**src/rtl/useq_pkg.sv**
```systemverilog
// Shared definitions for the microsequencer: COND encodings, FSM states, microword layout.
// The ERR state exists only when USEQ_CONTROL_ACK_TIMEOUT_EN is defined.
package useq_pkg;

    localparam int DEF_SELECTION_W = 6;
    localparam int DEF_ALU_W       = 4;
    localparam int DEF_DECODEOP_W  = 8;
    localparam int DEF_UADDR_W     = DEF_DECODEOP_W + 3;

    typedef enum logic [2:0] {
        COND_NEXT   = 3'd0,
        COND_NEG    = 3'd1,
        COND_ZERO   = 3'd2,
        COND_OVF    = 3'd3,
        COND_CARRY  = 3'd4,
        COND_IR13   = 3'd5,
        COND_JUMP   = 3'd6,
        COND_DECODE = 3'd7
    } cond_e;

    typedef enum logic [1:0] {
        ST_BOOT = 2'd0,
        ST_RUN  = 2'd1,
        ST_WAIT = 2'd2
`ifdef USEQ_CONTROL_ACK_TIMEOUT_EN
        , ST_ERR = 2'd3
`endif
    } state_e;

    // Field LSB offsets, MSB-first order: A DirA B DirB C DirC RD WR ALU COND JADDR
    function automatic int uword_width(int sel_w, int alu_w, int uaddr_w);
        return 3*sel_w + 3 + 2 + alu_w + 3 + uaddr_w;
    endfunction
    function automatic int off_cond(int uaddr_w);
        return uaddr_w;
    endfunction
    function automatic int off_alu(int uaddr_w);
        return uaddr_w + 3;
    endfunction
    function automatic int off_wr(int alu_w, int uaddr_w);
        return uaddr_w + 3 + alu_w;
    endfunction
    function automatic int off_rd(int alu_w, int uaddr_w);
        return off_wr(alu_w, uaddr_w) + 1;
    endfunction
    function automatic int off_dirc(int alu_w, int uaddr_w);
        return off_wr(alu_w, uaddr_w) + 2;
    endfunction
    function automatic int off_c(int alu_w, int uaddr_w);
        return off_wr(alu_w, uaddr_w) + 3;
    endfunction
    function automatic int off_dirb(int sel_w, int alu_w, int uaddr_w);
        return off_c(alu_w, uaddr_w) + sel_w;
    endfunction
    function automatic int off_b(int sel_w, int alu_w, int uaddr_w);
        return off_dirb(sel_w, alu_w, uaddr_w) + 1;
    endfunction
    function automatic int off_dira(int sel_w, int alu_w, int uaddr_w);
        return off_b(sel_w, alu_w, uaddr_w) + sel_w;
    endfunction
    function automatic int off_a(int sel_w, int alu_w, int uaddr_w);
        return off_dira(sel_w, alu_w, uaddr_w) + 1;
    endfunction

endpackage

```
**src/rtl/useq_nextaddr.sv**
```systemverilog
// Combinational next-microaddress mux: increment, conditional jump on PSR/IR13,
// unconditional jump, or opcode dispatch into the {1, opcode, 00} region.
module useq_nextaddr
    import useq_pkg::*;
#(
    parameter int DATAWIDTH_DECODEROP = DEF_DECODEOP_W,
    parameter int DATAWIDTH_UADDR     = DATAWIDTH_DECODEROP + 3
) (
    input  logic [DATAWIDTH_UADDR-1:0]     upc,
    input  logic [DATAWIDTH_UADDR-1:0]     jaddr,
    input  logic [2:0]                     cond,
    input  logic                           flag_n,
    input  logic                           flag_z,
    input  logic                           flag_v,
    input  logic                           flag_c,
    input  logic                           ir13,
    input  logic [DATAWIDTH_DECODEROP-1:0] decode_op,
    output logic [DATAWIDTH_UADDR-1:0]     next_addr
);

    logic take;

    always_comb begin
        take = 1'b0;
        case (cond_e'(cond))
            COND_NEXT:   take = 1'b0;
            COND_NEG:    take = flag_n;
            COND_ZERO:   take = flag_z;
            COND_OVF:    take = flag_v;
            COND_CARRY:  take = flag_c;
            COND_IR13:   take = ir13;
            COND_JUMP:   take = 1'b1;
            COND_DECODE: take = 1'b0;
        endcase

        // Increment wraps naturally at the address width
        next_addr = upc + DATAWIDTH_UADDR'(1);
        if (cond_e'(cond) == COND_DECODE)
            next_addr = DATAWIDTH_UADDR'({1'b1, decode_op, 2'b00});
        else if (take)
            next_addr = jaddr;
    end

endmodule

```
**src/rtl/useq_control.sv**
```systemverilog
// Microsequencer control: MIR/uPC/PSR registers and BOOT/RUN/WAIT FSM with memory handshake.
// Define USEQ_CONTROL_ACK_TIMEOUT_EN to add the ACK timeout counter and the sticky ERR state.
module useq_control
    import useq_pkg::*;
#(
    parameter int DATAWIDTH_SELECTION     = DEF_SELECTION_W,
    parameter int DATAWIDTH_ALU_SELECTION = DEF_ALU_W,
    parameter int DATAWIDTH_DECODEROP     = DEF_DECODEOP_W,
    parameter int DATAWIDTH_UADDR         = DATAWIDTH_DECODEROP + 3,
    parameter int TIMEOUT_CYCLES          = 255
) (
    input  logic                               USEQ_CONTROL_CLOCK_50,
    input  logic                               USEQ_CONTROL_ResetInLow_In,
    input  logic                               USEQ_CONTROL_ACK_In,
    input  logic [DATAWIDTH_DECODEROP-1:0]     USEQ_CONTROL_DecodeOP_InBus,
    input  logic                               USEQ_CONTROL_IR13_In,
    input  logic                               USEQ_CONTROL_FlagOverflow_In,
    input  logic                               USEQ_CONTROL_FlagNegative_In,
    input  logic                               USEQ_CONTROL_FlagCarry_In,
    input  logic                               USEQ_CONTROL_FlagZero_In,
    input  logic                               USEQ_CONTROL_SetCodes_In,
    input  logic [3*DATAWIDTH_SELECTION+3+2+DATAWIDTH_ALU_SELECTION+3+DATAWIDTH_UADDR-1:0]
                                               USEQ_CONTROL_uWord_InBus,
    output logic [DATAWIDTH_UADDR-1:0]         USEQ_CONTROL_uAddr_OutBus,
    output logic [DATAWIDTH_SELECTION-1:0]     USEQ_CONTROL_SelectA_OutBus,
    output logic [DATAWIDTH_SELECTION-1:0]     USEQ_CONTROL_SelectB_OutBus,
    output logic [DATAWIDTH_SELECTION-1:0]     USEQ_CONTROL_SelectC_OutBus,
    output logic                               USEQ_CONTROL_DirA_Out,
    output logic                               USEQ_CONTROL_DirB_Out,
    output logic                               USEQ_CONTROL_DirC_Out,
    output logic                               USEQ_CONTROL_RD_Out,
    output logic                               USEQ_CONTROL_WRMain_Out,
    output logic [DATAWIDTH_ALU_SELECTION-1:0] USEQ_CONTROL_ALUOperation_OutBus,
    output logic                               USEQ_CONTROL_Stall_Out,
    output logic                               USEQ_CONTROL_Error_Out
);

    localparam int SEL_W   = DATAWIDTH_SELECTION;
    localparam int ALU_W   = DATAWIDTH_ALU_SELECTION;
    localparam int UADDR_W = DATAWIDTH_UADDR;
    localparam int UWORD_W = uword_width(SEL_W, ALU_W, UADDR_W);

    localparam int OFF_COND = off_cond(UADDR_W);
    localparam int OFF_ALU  = off_alu(UADDR_W);
    localparam int OFF_WR   = off_wr(ALU_W, UADDR_W);
    localparam int OFF_RD   = off_rd(ALU_W, UADDR_W);
    localparam int OFF_DIRC = off_dirc(ALU_W, UADDR_W);
    localparam int OFF_C    = off_c(ALU_W, UADDR_W);
    localparam int OFF_DIRB = off_dirb(SEL_W, ALU_W, UADDR_W);
    localparam int OFF_B    = off_b(SEL_W, ALU_W, UADDR_W);
    localparam int OFF_DIRA = off_dira(SEL_W, ALU_W, UADDR_W);
    localparam int OFF_A    = off_a(SEL_W, ALU_W, UADDR_W);

    state_e               state;
    state_e               state_next;
    logic [UWORD_W-1:0]   mir;
    logic [UADDR_W-1:0]   upc;
    logic [UADDR_W-1:0]   next_addr;
    logic [UADDR_W-1:0]   uaddr;
    logic                 psr_n, psr_z, psr_v, psr_c;
    logic                 mem_req;
    logic                 advance;

    assign mem_req = mir[OFF_RD] | mir[OFF_WR];

    useq_nextaddr #(
        .DATAWIDTH_DECODEROP (DATAWIDTH_DECODEROP),
        .DATAWIDTH_UADDR     (UADDR_W)
    ) u_nextaddr (
        .upc       (upc),
        .jaddr     (mir[UADDR_W-1:0]),
        .cond      (mir[OFF_COND +: 3]),
        .flag_n    (psr_n),
        .flag_z    (psr_z),
        .flag_v    (psr_v),
        .flag_c    (psr_c),
        .ir13      (USEQ_CONTROL_IR13_In),
        .decode_op (USEQ_CONTROL_DecodeOP_InBus),
        .next_addr (next_addr)
    );

`ifdef USEQ_CONTROL_ACK_TIMEOUT_EN
    localparam int TO_W = $clog2(TIMEOUT_CYCLES + 1);
    logic [TO_W-1:0] wait_cnt;

    // Counts consecutive un-acknowledged WAIT cycles
    always_ff @(posedge USEQ_CONTROL_CLOCK_50 or negedge USEQ_CONTROL_ResetInLow_In) begin
        if (!USEQ_CONTROL_ResetInLow_In)
            wait_cnt <= '0;
        else if (state == ST_WAIT && !USEQ_CONTROL_ACK_In)
            wait_cnt <= wait_cnt + TO_W'(1);
        else
            wait_cnt <= '0;
    end
`endif

    always_ff @(posedge USEQ_CONTROL_CLOCK_50 or negedge USEQ_CONTROL_ResetInLow_In) begin
        if (!USEQ_CONTROL_ResetInLow_In)
            state <= ST_BOOT;
        else
            state <= state_next;
    end

    always_comb begin
        state_next = state;
        case (state)
            ST_BOOT: state_next = ST_RUN;
            ST_RUN:  if (mem_req && !USEQ_CONTROL_ACK_In) state_next = ST_WAIT;
            ST_WAIT: begin
                if (USEQ_CONTROL_ACK_In)
                    state_next = ST_RUN;
`ifdef USEQ_CONTROL_ACK_TIMEOUT_EN
                else if (wait_cnt == TO_W'(TIMEOUT_CYCLES - 1))
                    state_next = ST_ERR;
`endif
            end
`ifdef USEQ_CONTROL_ACK_TIMEOUT_EN
            ST_ERR:  state_next = ST_ERR;
`endif
            default: state_next = ST_BOOT;
        endcase
    end

    always_comb begin
        uaddr                            = next_addr;
        advance                          = 1'b0;
        USEQ_CONTROL_Stall_Out           = 1'b0;
        USEQ_CONTROL_Error_Out           = 1'b0;
        USEQ_CONTROL_RD_Out              = mir[OFF_RD];
        USEQ_CONTROL_WRMain_Out          = mir[OFF_WR];
        USEQ_CONTROL_ALUOperation_OutBus = mir[OFF_ALU +: ALU_W];
        case (state)
            ST_BOOT: begin
                uaddr   = '0;
                advance = 1'b1;
            end
            ST_RUN:  advance = !mem_req || USEQ_CONTROL_ACK_In;
            ST_WAIT: begin
                USEQ_CONTROL_Stall_Out = 1'b1;
                advance                = USEQ_CONTROL_ACK_In;
            end
`ifdef USEQ_CONTROL_ACK_TIMEOUT_EN
            ST_ERR: begin
                USEQ_CONTROL_Error_Out           = 1'b1;
                USEQ_CONTROL_RD_Out              = 1'b0;
                USEQ_CONTROL_WRMain_Out          = 1'b0;
                USEQ_CONTROL_ALUOperation_OutBus = '0;
            end
`endif
            default: ;
        endcase
    end

    // BOOT drives uaddr=0, so loading uPC from uaddr also covers the boot case
    always_ff @(posedge USEQ_CONTROL_CLOCK_50 or negedge USEQ_CONTROL_ResetInLow_In) begin
        if (!USEQ_CONTROL_ResetInLow_In) begin
            mir <= '0;
            upc <= '0;
        end else if (advance) begin
            mir <= USEQ_CONTROL_uWord_InBus;
            upc <= uaddr;
        end
    end

    always_ff @(posedge USEQ_CONTROL_CLOCK_50 or negedge USEQ_CONTROL_ResetInLow_In) begin
        if (!USEQ_CONTROL_ResetInLow_In)
            {psr_n, psr_z, psr_v, psr_c} <= '0;
        else if (USEQ_CONTROL_SetCodes_In)
            {psr_n, psr_z, psr_v, psr_c} <= {USEQ_CONTROL_FlagNegative_In, USEQ_CONTROL_FlagZero_In,
                                             USEQ_CONTROL_FlagOverflow_In, USEQ_CONTROL_FlagCarry_In};
    end

    assign USEQ_CONTROL_uAddr_OutBus   = uaddr;
    assign USEQ_CONTROL_SelectA_OutBus = mir[OFF_A +: SEL_W];
    assign USEQ_CONTROL_SelectB_OutBus = mir[OFF_B +: SEL_W];
    assign USEQ_CONTROL_SelectC_OutBus = mir[OFF_C +: SEL_W];
    assign USEQ_CONTROL_DirA_Out       = mir[OFF_DIRA];
    assign USEQ_CONTROL_DirB_Out       = mir[OFF_DIRB];
    assign USEQ_CONTROL_DirC_Out       = mir[OFF_DIRC];

endmodule

```
**config.mk**
```make
export PLATFORM = ihp-sg13g2
export DESIGN_NAME = useq_control
export DESIGN_NICKNAME = d
export VERILOG_FILES = /design/src/rtl/useq_pkg.sv /design/src/rtl/useq_nextaddr.sv /design/src/rtl/useq_control.sv
export SDC_FILE = /design/constraint.sdc
export NUM_CORES = 1
export LEC_CHECK = 0
export BUFFER_PORTS_ARGS = -buffer_cell sg13g2_buf_4
export CAP_MARGIN = 5
export CORE_MARGIN = 30
export CORE_UTILIZATION = 50
export DETAILED_ROUTE_END_ITERATION = 10
export PLACE_DENSITY_LB_ADDON = 0.05
export SETUP_SLACK_MARGIN = 0.5
export SLEW_MARGIN = 40
export SYNTH_ARGS = -nofsm -noshare
export SYNTH_HDL_FRONTEND = slang
export SYNTH_SLANG_ARGS = --single-unit
```
**constraint.sdc**
```tcl
create_clock -name USEQ_CONTROL_CLOCK_50 -period 1.8 [get_ports USEQ_CONTROL_CLOCK_50]
set_clock_uncertainty 0.1 [all_clocks]
set_input_delay 0.27 -clock USEQ_CONTROL_CLOCK_50 [delete_from_list [all_inputs] [get_ports USEQ_CONTROL_CLOCK_50]]
set_output_delay 0.27 -clock USEQ_CONTROL_CLOCK_50 [all_outputs]
set_load 0.05 [all_outputs]
```
==> results summary, run 1 <==
The most common cell after layout, fill and taps aside is buf_4. The endpoint identified for the worst register-to-register timing path is upc[10]$_DFFE_PN0P_. The worst slew slack as a fraction of its limit came out at 90.5%.

Measured in cells, the most critical reg-to-reg path has a length of 7. The final cell utilization of the core is between 70% and 80%. The number of max-slew violations in the final report came out at 0.

The area of the core region is 10600 sq um. After the last flow step, the layout net total stands at 514. The share of the cycle needed by the critical path after routing came out at 104%.

The worst setup path is captured at an output pin. The critical path is of the flip-flop to output pin type. The top cell type by total area after synthesis is dfrbpq_1.

The depth of the CTS H-tree is 4. The total of warnings raised by yosys is 1. The required time at the endpoint of the critical path is approximately 1.4 ns.

Cells with a size suffix above 1 make up 35.6% of the layout. The final setup violation count is 11. The Metal4 track utilization from global routing came out at 0%. The total of max-cap violations came out at 0. Leaving out fill and tap cells, the most frequent cells in the layout are 94 x buf_4, 52 x buf_1, 51 x dfrbpq_1, 47 x mux2_1, 31 x buf_8. CTS placed an instance of buf_4 at the clock tree root. The critical path data arrival time is around 1.5 ns. The classification of the worst-slack hold path is primary input to flip-flop.

In this run the cell area of the synthesized design comes to 5440 sq um. The initialized floorplan defines 27 standard-cell rows. The tap cell instance count came out at 0. Timing would allow up to 533 MHz. The startpoint type of the worst setup path is a flip-flop.

The peak fanout along the critical path is 6. The worst register-to-register path begins at mir[13]$_DFFE_PN0P_. The number of buffers created by CTS came out at 17. Metal2 is the most crowded layer. The count of endpoints failing hold in the final timing report came out at 0. Fill cells in the final layout number 405. The total half-perimeter wirelength after legalization and detailed placement came out at 10.2 mm. The later pin in the worst-skew pair is clocked with a latency of 0.33 ns.

The setup TNS is -0.487 ns. The die covers 27000 sq um. The number of I/O port buffers is 96. The maximum buffer depth of the clock tree came out at 2. The Metal3 track demand over resource came out at 10.9%.

For the finished layout, the period the worst path requires is ~1.9 ns. The global-route track usage on Metal2 is approximately 17%. The number of distinct library cell variants in the gate-level netlist after synthesis came out at 28. The global-route wire length before repair came out at 19.6 mm. The startpoint identified for the worst hold timing path is USEQ_CONTROL_uWord_InBus[1].

Yosys attributes the largest share of cell area to dfrbpq_1 52%, mux2_1 16%, buf_1 3.5%. The worst hold endpoint is mir[1]$_DFFE_PN0P_. Summed over all layers, the global routing overflow is 0.

Entering global routing, the biggest net connects 17 pins. The clock transition at the registers of the reported paths is 0.04 ns. The number of cells on the worst hold path came out at 2. The flop-to-flop setup slack is 0.37 ns. The finished layout holds 469 standard cells, fillers aside. The initial cell density of the core came out at approximately half. Before antenna repair, the detailed router went through 4 iterations. The global-route usage over all layers is 6.76%. Setup repair after global routing could not meet its margin everywhere. The final reports fail on fanout limit, setup timing. The number of max-fanout violations in the final report came out at 1. The total placed cells including tap cells came out at 381. The synthesis-to-finish area growth is 51.4%. The chip height came out at 164 microns. The antenna violation net count after detailed routing is 0. The portion of the post-synthesis area used by sequential elements came out at 52.3%. The gate count of the mapped netlist is 290. The TritonCTS clock tree is built. The number of nets in the synthesized netlist is 348. For this block, the initial DRC count from the detailed router was 193. The global placer's final weighted congestion came out at 0.535.

The antenna diode instance count came out at 0. The top-area cell type share of the netlist area is 52.3%. In this run the horizontal extent of the chip is 164 microns. The number of global-route vias before repair came to 2787. The total wire length after detailed routing came out at 14.1 mm. The most used flip-flop cell after synthesis is dfrbpq_1.

The smallest setup slack after layout came out at -0.0749 ns. The final routed wire length divided by cell count came out at about 30 microns. The total vias in the final route is 2774. The number of antenna violations at the first check in global routing is 0. At the pin with the least slew margin, the transition time is about 0.24 ns.

The flow ran to the end, but the final reports show violations. The total clock sinks is slightly below 60. For this design the top-level I/O count stands at 98. Dividing the detail-routed via count by the number of cells gives about 6. The mean cell area of the mapped netlist is 18.7 sq um. The post-synthesis register bit count came out at 58.

The post-detailed-route DRC marker count is 0.
[worst max path at each step]
stage / from / depth (start not counted) / end / slack [ns]
3_5_place_dp: USEQ_CONTROL_IR13_In / 8 / USEQ_CONTROL_uAddr_OutBus[10] / 0.16
2_1_floorplan: upc[3]$_DFFE_PN0P_ / 5 / USEQ_CONTROL_uAddr_OutBus[10] / 0.02
6_report: mir[13]$_DFFE_PN0P_ / 6 / USEQ_CONTROL_uAddr_OutBus[10] / -0.07
3_3_place_gp: USEQ_CONTROL_IR13_In / 7 / USEQ_CONTROL_uAddr_OutBus[5] / 0.19
5_1_grt: mir[13]$_DFFE_PN0P_ / 8 / USEQ_CONTROL_uAddr_OutBus[8] / -0.21
4_1_cts: upc[3]$_DFFE_PN0P_ / 6 / USEQ_CONTROL_uAddr_OutBus[10] / -0.09
[registers in the layout, summed over array words and instances, names as in the netlist]
register  cells
mir          41
upc          11
state         2
psr_c         1
psr_n         1
psr_v         1
psr_z         1
[layout make-up]
| class | count | area [sq um] | area share (%) |
|---|---|---|---|
| tie | 1 | 7.26 | 0.0882 |
| clock buffer | 26 | 457 | 5.56 |
| inverter | 8 | 50.8 | 0.617 |
| multi-input combinational | 188 | 2370 | 28.8 |
| sequential | 58 | 2850 | 34.7 |
| timing repair buffer | 182 | 2460 | 29.9 |
| clock inverter | 6 | 32.7 | 0.397 |
[per-layer routing]
| layer | vias up | wire (microns) |
|---|---|---|
| Metal5 | - | 0 |
| Metal4 | 0 | 628 |
| Metal3 | 120 | 5900 |
| Metal2 | 1252 | 7600 |
| Metal1 | 1402 | - |
[metrics by stage]
stage               cell area (sq um)  hold slack [ns]  setup slack, ns
floorplan                        5510            0.178           0.0189
CTS                              7770           0.0109          -0.0918
detailed placement               6850            0.210            0.159
finish                           8230           0.0279          -0.0749
global placement                 6850            0.211            0.194
global route                     8230         0.000928           -0.205
[synthesized netlist by cell type, types with 5 or more instances]
cell type and number:
and3_1 5, a22oi_1 8, nand3_1 12, nand4_1 6, buf_2 9, nor2b_1 10
a221oi_1 5, a21o_1 5, inv_1 8, dfrbpq_1 58, buf_1 26, nand2_1 15
nor2_1 9, mux2_1 47, o21ai_1 20, a21oi_1 13, and2_1 8, xnor2_1 6
[cells by family (layout without fill, tap and decap cells)]
logic type / after synthesis / after routing / synth area share, %
flops: 58 / 58 / 52.3
xor+xnor: 9 / 9 / 2.40
other cells: 1 / 1 / 0.134
buf+inv: 43 / 222 / 5.77
mux: 47 / 47 / 15.7
compound gates: 51 / 51 / 9.61
simple gates: 81 / 81 / 14.1
[worst max-delay path, stage by stage, from the launching register on]
cell	delay, ns
dfrbpq_2	0.20
mux2_1	0.16
a22oi_1	0.14
buf_2	0.16
nand2_2	0.14
a221oi_1	0.20
buf_4	0.18
[repair_timing]
item                       4_1_cts  5_1_grt
resized for setup               36       14
hold endpoints to repair         3       19
pin swaps                       21       20
hold buffers                     3       19
setup endpoints to repair       48       53
gates cloned                     0        0
setup buffers                   24       10
Power of run 1 is left out: the tool's default activity adds up to more than one toggle a clock period on the data nets, which glitch-free logic cannot reach.
==> inputs of run 2 (changes only) <==
- CTS_BUF_LIST: unset -> sg13g2_buf_8
==> results summary, run 2 (synthesis gave the netlist of run 1 again) <==
The number of I/O port buffers came to 96 (unchanged). Walking the worst path, the cells encountered are buf_1, or2_1, a22oi_1, buf_2, nand2_2, a221oi_1, buf_4. The critical path data arrival time came out at 1.41 ns (-0.09 ns). The highest cell delay on the worst timing path is 0.20 ns (about the same).

The worst slack after detailed placement was 0.159 ns (unchanged). In this run the most critical hold path is launched from USEQ_CONTROL_ACK_In. The number of antenna violations at the first check in global routing came to 0 (unchanged).

The startpoint identified for the worst register-to-register timing path is mir[13]$_DFFE_PN0P_. The total vias in the final route came out at 2641 (-4.8%). The maximum buffer depth of the clock tree is 2 (unchanged). The chip height is 164 microns (unchanged). The count of endpoints failing hold in the final timing report was 0 (unchanged). The largest net degree at the start of global routing is 17 (unchanged). The row count came out at 27 (unchanged).

The global-route usage over all layers came out at 6.76% (unchanged). The worst-case hold slack came out at 0.0917 ns (+0.0638 ns). The top cell types in the final layout, fill and taps aside, are 92 x buf_4, 52 x dfrbpq_1, 47 x mux2_1, 43 x buf_1, 30 x buf_8. The worst setup path is launched from a flip-flop.

The antenna violation net count after detailed routing is 0 (unchanged). The path depth of the worst reg2reg path is 9 (+2). The worst slew slack as a fraction of its limit is 90.5% (about the same). The initial cell density of the core is 51.4% (unchanged). In the final layout, the registers with the most flip-flops are mir x41, upc x11, state x2. TritonCTS built the clock tree. The slew of the pin with the lowest slew margin is 0.239 ns (-0.000142 ns). The number of flip-flops under the largest register name came out at 41 (unchanged). The total of max-cap violations came to 0 (unchanged).

The total wire length after detailed routing is 13.2 mm (-6.3%). The share of the cycle needed by the critical path after routing came out at 99.0% (-5.2 points). The iteration-0 DRC count of the detailed router is 194 (+0.52%).

The global placer's final weighted congestion is 0.535 (unchanged). The number of buffers created by CTS is 17 (unchanged). The smallest setup slack after layout is 0.0188 ns (+0.0938 ns). The worst setup path is captured at an output pin. The overflow left after global routing came out at 0 (unchanged). The endpoint identified for the worst register-to-register timing path is upc[6]$_DFFE_PN0P_. The final routed wire length divided by cell count came out at 29.6 microns (-1.7%). The overall die width is 164 microns (unchanged). The category of the most critical setup path is flip-flop to output pin. The clock transition at the registers of the reported paths came out at 0.03 ns (about the same).

The number of vias per cell after detailed routing came out at 5.91 (-0.11%). The number of max-slew violations in the final report came out at 0 (unchanged). The total clock sinks is 58 (unchanged).

The number of buffers inserted by hold repair at cts was 0 (-3). The flop-to-flop setup slack came to 0.34 ns (-0.03 ns). Relative to the synthesized area, the layout overhead comes to 44.6%. The depth of the CTS H-tree came out at 4 (unchanged). The share of final-layout standard cells stronger than drive strength 1 came out at 36.9% (+1.3 points). The floorplan die area came out at 27000 sq um (unchanged). The checks that failed: fanout limit. Setup repair after global routing could not meet its margin everywhere. The number of max-fanout violations in the final report is 1 (unchanged). The total half-perimeter wirelength after legalization and detailed placement is 10.2 mm (unchanged). The required time at the endpoint of the critical path is 1.43 ns (about the same). The antenna diode instance count came out at 0 (unchanged). Clock tree synthesis selected as its root buffer the cell buf_8.

The flow ran to the end, but the final reports show violations. The net count of the finished layout came out at 492 (-4.3%). The time the worst path needs with I/O delays and setup is 1.78 ns (-0.0938 ns).

The number of detailed-route iterations in the first pass came to 4 (unchanged). The global-route wire length before repair is 19.4 mm (-0.70%). The maximum clock frequency is 561 MHz (+5.3%).

The number of cells on the worst hold path came out at 2 (unchanged). Leaving out fill and tap cells, the most frequent cell in the layout is buf_4. The classification of the worst-slack hold path is primary input to flip-flop. The fill cell instance count of the final layout is 461 (+14%).

The final setup violation count came out at 0 (-11). The insertion delay of the later-clocked pin in the worst-skew pair is 0.22 ns (-0.11 ns). The peak fanout along the critical path came out at 6 (unchanged).

The post-detailed-route DRC marker count is 0 (unchanged). The number of global-route vias before repair is 2775 (-0.43%). The path with the worst hold slack has its endpoint at state[1]$_DFFE_PN0P_. The register with the most flip-flops in the final layout is mir. The I/O pin count came out at 98 (unchanged). The slowest stage cell on the critical path is a221oi_1.

The area of the core region came out at 10600 sq um (unchanged). The tap cell instance count is 0 (unchanged).
[run 2: cell types whose count changed in the layout (fill, tap and decap cells not counted), sizes merged]
cell	previous run	this run
buf	186	177
dlygate4sd3	22	0
inv	14	23
[run 2: repair_timing]
action	in CTS	in global routing
setup endpoints to repair	48	52
resized for setup	31	16
setup buffers	25	9
pin swaps	20	13
[run 2: worst max-delay path, delay by kind of cell (launching register included)]
| family | cells | cell delay, ns |
|---|---|---|
| compound gates | 2 | 0.36 |
| buf+inv | 3 | 0.40 |
| flops | 1 | 0.19 |
| simple gates | 2 | 0.24 |
[run 2: worst max-delay path by stage]
stage                              start                       endpoint  slack [ns]  cells after the start
global route         mir[13]$_DFFE_PN0P_   USEQ_CONTROL_uAddr_OutBus[8]       -0.12                      8
global placement    USEQ_CONTROL_IR13_In   USEQ_CONTROL_uAddr_OutBus[5]        0.19                      7
floorplan             upc[3]$_DFFE_PN0P_  USEQ_CONTROL_uAddr_OutBus[10]        0.02                      5
CTS                   upc[2]$_DFFE_PN0P_  USEQ_CONTROL_uAddr_OutBus[10]        0.02                      6
detailed placement  USEQ_CONTROL_IR13_In  USEQ_CONTROL_uAddr_OutBus[10]        0.16                      8
finish               mir[13]$_DFFE_PN0P_  USEQ_CONTROL_uAddr_OutBus[10]        0.02                      7
[run 2: stage by stage]
stage / setup TNS [ns] / instance area, sq um / util (%) / instances
after floorplan: 0 / 5510 / - / 290
after global placement: 0 / 6850 / 64.7 / 381
after detailed placement: 0 / 6850 / 64.7 / 381
after CTS: 0 / 7700 / 72.8 / 438
after global routing: -0.811 / 7860 / 74.3 / 447
final: 0 / 7860 / 74.3 / 447
[run 2: metal layers]
layer / up-vias / GRT usage, % / routed length, microns
Metal5: - / 0 / 0
Metal2: 1154 / 16.9 / 6750
Metal3: 121 / 10.8 / 5770
Metal1: 1366 / - / -
Metal4: 0 / 0 / 722
[run 2: area by class of cell]
class                      instances  area [sq um]  area share (%)
clock inverter                    15          81.6            1.04
timing repair buffer             160          2100            26.7
inverter                           8          50.8           0.647
multi-input combinational        188          2370            30.1
tie                                1          7.26          0.0924
sequential                        58          2850            36.3
clock buffer                      17           401            5.10
Power of run 2 is left out for the same reason.
==> inputs of run 3 (changes only) <==
- CORE_ASPECT_RATIO: unset -> 2
- PLACE_DENSITY: unset -> 0.74
- PLACE_DENSITY_LB_ADDON: 0.05 -> unset
==> results summary, run 3 (synthesis gave the netlist of run 1 again) <==
Setup repair after global routing could not meet its margin everywhere. The routed length on Metal2 is 7.69 mm (+14%). The critical path data arrival time is 1.44 ns (+0.03 ns). The number of buffers inserted by hold repair at cts is 0 (unchanged). The total half-perimeter wirelength after legalization and detailed placement came out at 10.8 mm (+5.8%).

Traced cell by cell, the critical path runs through nand4_1, buf_2, nor4_2, nand3_1, xor2_1, a221oi_1, buf_4. The number of I/O port buffers came out at 96 (unchanged). The I/O pin count is 98 (unchanged). The final setup violation count came to 1 (+1). The number of detailed-route iterations in the first pass came out at 4 (unchanged). The global-route track usage on Metal2 was 19.2% (+2.3 points). The overflow left after global routing came out at 0 (unchanged). The worst setup path is captured at an output pin.

The maximum clock frequency is 554 MHz (-1.3%). The total clock sinks came to 58 (unchanged). The post-route standard cell area excluding fillers is 7870 sq um (+0.16%). The initial cell density of the core is 51.5% (+0.16 points).

The worst-case hold slack was 0.0804 ns (-0.0113 ns). The final routed wire length divided by cell count is 30.2 microns (+2.0%). After global routing, the most crowded layer is Metal2. The number of buffers created by CTS was 17 (unchanged). The global placer's final weighted congestion is 0.562 (+4.9%).

The setup TNS is -0.00536 ns (-0.00536 ns). The antenna violation net count after detailed routing is 0 (unchanged). The number of antenna violations at the first check in global routing came out at 0 (unchanged). The smallest setup slack after layout came out at -0.00536 ns (-0.0242 ns). The run finished, with violations left. The worst hold path begins at USEQ_CONTROL_ACK_In.

The number of cells on the worst hold path is 2 (unchanged). The post-detailed-route DRC marker count came to 0 (unchanged). The root buffer cell chosen for the clock tree is buf_8.

The time the worst path needs with I/O delays and setup came out at 1.81 ns (+0.0242 ns). The worst hold path belongs to the class primary input to flip-flop. The worst register-to-register path ends at upc[7]$_DFFE_PN0P_.

The flop-to-flop setup slack came to 0.24 ns (-0.10 ns). The row count came out at 38 (+41%). The number of vias per cell after detailed routing is 5.97 (+0.99%). The area of the core region is 10500 sq um (-0.31%). The slew of the pin with the lowest slew margin is 0.222 ns (-0.0174 ns). The maximum buffer depth of the clock tree came out at 2 (unchanged).

The Metal3 wire length is 5.27 mm (-8.7%). The total vias in the final route is 2715 (+2.8%). The number of global-route vias before repair came out at 2795 (+0.72%). The share of the cycle needed by the critical path after routing is 100% (+1.3 points).

In the layout the commonest cells are 95 x buf_4, 51 x dfrbpq_1, 47 x mux2_1, 47 x buf_1, 28 x buf_8. The path with the worst hold slack has its endpoint at state[1]$_DFFE_PN0P_. The floorplan die area is 27700 sq um (+2.8%).

The share of final-layout standard cells stronger than drive strength 1 is 37.1% (+0.23 points). The iteration-0 DRC count of the detailed router is 226 (+16%). The largest registers in the layout are mir x41, upc x11, state x2.

The Metal3 track demand over resource is 9.31% (-1.5 points). The peak fanout along the critical path came out at 2 (-4). The path depth of the worst reg2reg path is 11 (+2). The number of max-slew violations in the final report came out at 0 (unchanged). The clock transition at the registers of the reported paths came out at 0.03 ns (about the same).

The number of max-fanout violations in the final report was 1 (unchanged). The total of max-cap violations is 0 (unchanged). The cell area reported after detailed placement is 6890 sq um (+0.56%). The chip height is 207 microns (+26%).

The global-route usage over all layers came out at 6.92% (+0.16 points). The launching instance or port of the critical path is upc[3]$_DFFE_PN0P_. The Metal4 track utilization from global routing is 0.383% (+0.38 points). The number of flip-flops under the largest register name came out at 41 (unchanged).

For this design, the slowest cell found on the critical path is dfrbpq_2. The tap cell instance count came to 0 (unchanged). The count of endpoints failing hold in the final timing report came out at 0 (unchanged).

The depth of the CTS H-tree came out at 4 (unchanged). The worst slew slack as a fraction of its limit came out at 91.2% (+0.69 points). The register with the most flip-flops in the final layout is mir. The critical path in this run is classified as flip-flop to output pin. The most common cell after layout, fill and taps aside is buf_4. The insertion delay of the later-clocked pin in the worst-skew pair is 0.23 ns (about the same). The net count of the finished layout is 501 (+1.8%).

The total wire length after detailed routing is 13.7 mm (+3.8%). The global-route wire length before repair came out at 20.1 mm (+3.7%). STA classifies the critical path startpoint as a flip-flop. The highest cell delay on the worst timing path is 0.19 ns (about the same).

The final reports fail on fanout limit, setup timing. The largest net degree at the start of global routing is 17 (unchanged). The overall die width is 134 microns (-19%).

The synthesis-to-finish area growth is 44.8%. The Metal4 routed wirelength came to 789 microns (+9.3%). TritonCTS built the clock tree.

The required time at the endpoint of the critical path is 1.43 ns (about the same). The antenna diode instance count is 0 (unchanged). The launching point of the worst reg2reg path is mir[13]$_DFFE_PN0P_.
run 3: changes by cell type in the layout (fill, tap and decap cells not counted):
cell,before,now
nor2_2,2,4
inv_1,21,20
buf_4,92,95
a21oi_1,4,7
dfrbpq_2,6,7
a21oi_2,9,6
and3_1,3,4
nor2_1,7,5
buf_1,43,47
dfrbpq_1,52,51
buf_2,11,16
buf_8,30,28
buf_16,1,0
and3_2,2,1
run 3: timing repair:
action / 4_1_cts / 5_1_grt
resized for setup: 39 / 9
pin swaps: 10 / 12
setup buffers: 24 / 11
setup endpoints to repair: 53 / 50
run 3: how the worst max path moves through the flow:
stage	endpoint	slack (ns)	cells past startpoint
floorplan	USEQ_CONTROL_uAddr_OutBus[10]	0.02	5
global route	USEQ_CONTROL_uAddr_OutBus[10]	-0.1	7
CTS	USEQ_CONTROL_uAddr_OutBus[10]	-0.003	7
finish	USEQ_CONTROL_uAddr_OutBus[10]	-0.005	7
global placement	USEQ_CONTROL_uAddr_OutBus[4]	0.11	9
detailed placement	USEQ_CONTROL_uAddr_OutBus[6]	0.11	9
run 3: per-layer routing:
layer,up-vias,part of all wire [%]
Metal5,-,0
Metal4,0,5.7
Metal3,111,38
Metal2,1225,56
Metal1,1379,-
run 3: cell type report:
| class | instances | area [sq um] |
|---|---|---|
| sequential | 58 | 2850 |
| fill | 449 | 2680 |
| multi-input combinational | 188 | 2360 |
| timing repair buffer | 169 | 2120 |
| clock buffer | 17 | 401 |
| clock inverter | 14 | 76.2 |
| inverter | 8 | 50.8 |
| tie | 1 | 7.26 |
run 3: through the flow:
step                utilization [%]  std cells  setup WS (ns)
floorplan                         -        290         0.0189
global placement               65.3        389          0.111
detailed placement             65.3        389          0.105
CTS                            73.5        444       -0.00306
global route                   74.6        455        -0.0990
finish                         74.6        455       -0.00536
run 3: worst max-delay path, delay by kind of cell, from the launching register on:
kind / cells / cell delay (ns)
xor gates and xnor gates: 1 / 0.13
buffers and inverters: 2 / 0.31
DFF: 1 / 0.19
AOI/OAI and AO/OA: 1 / 0.18
and+or+nand+nor: 3 / 0.41
Power of run 3 is left out for the same reason.
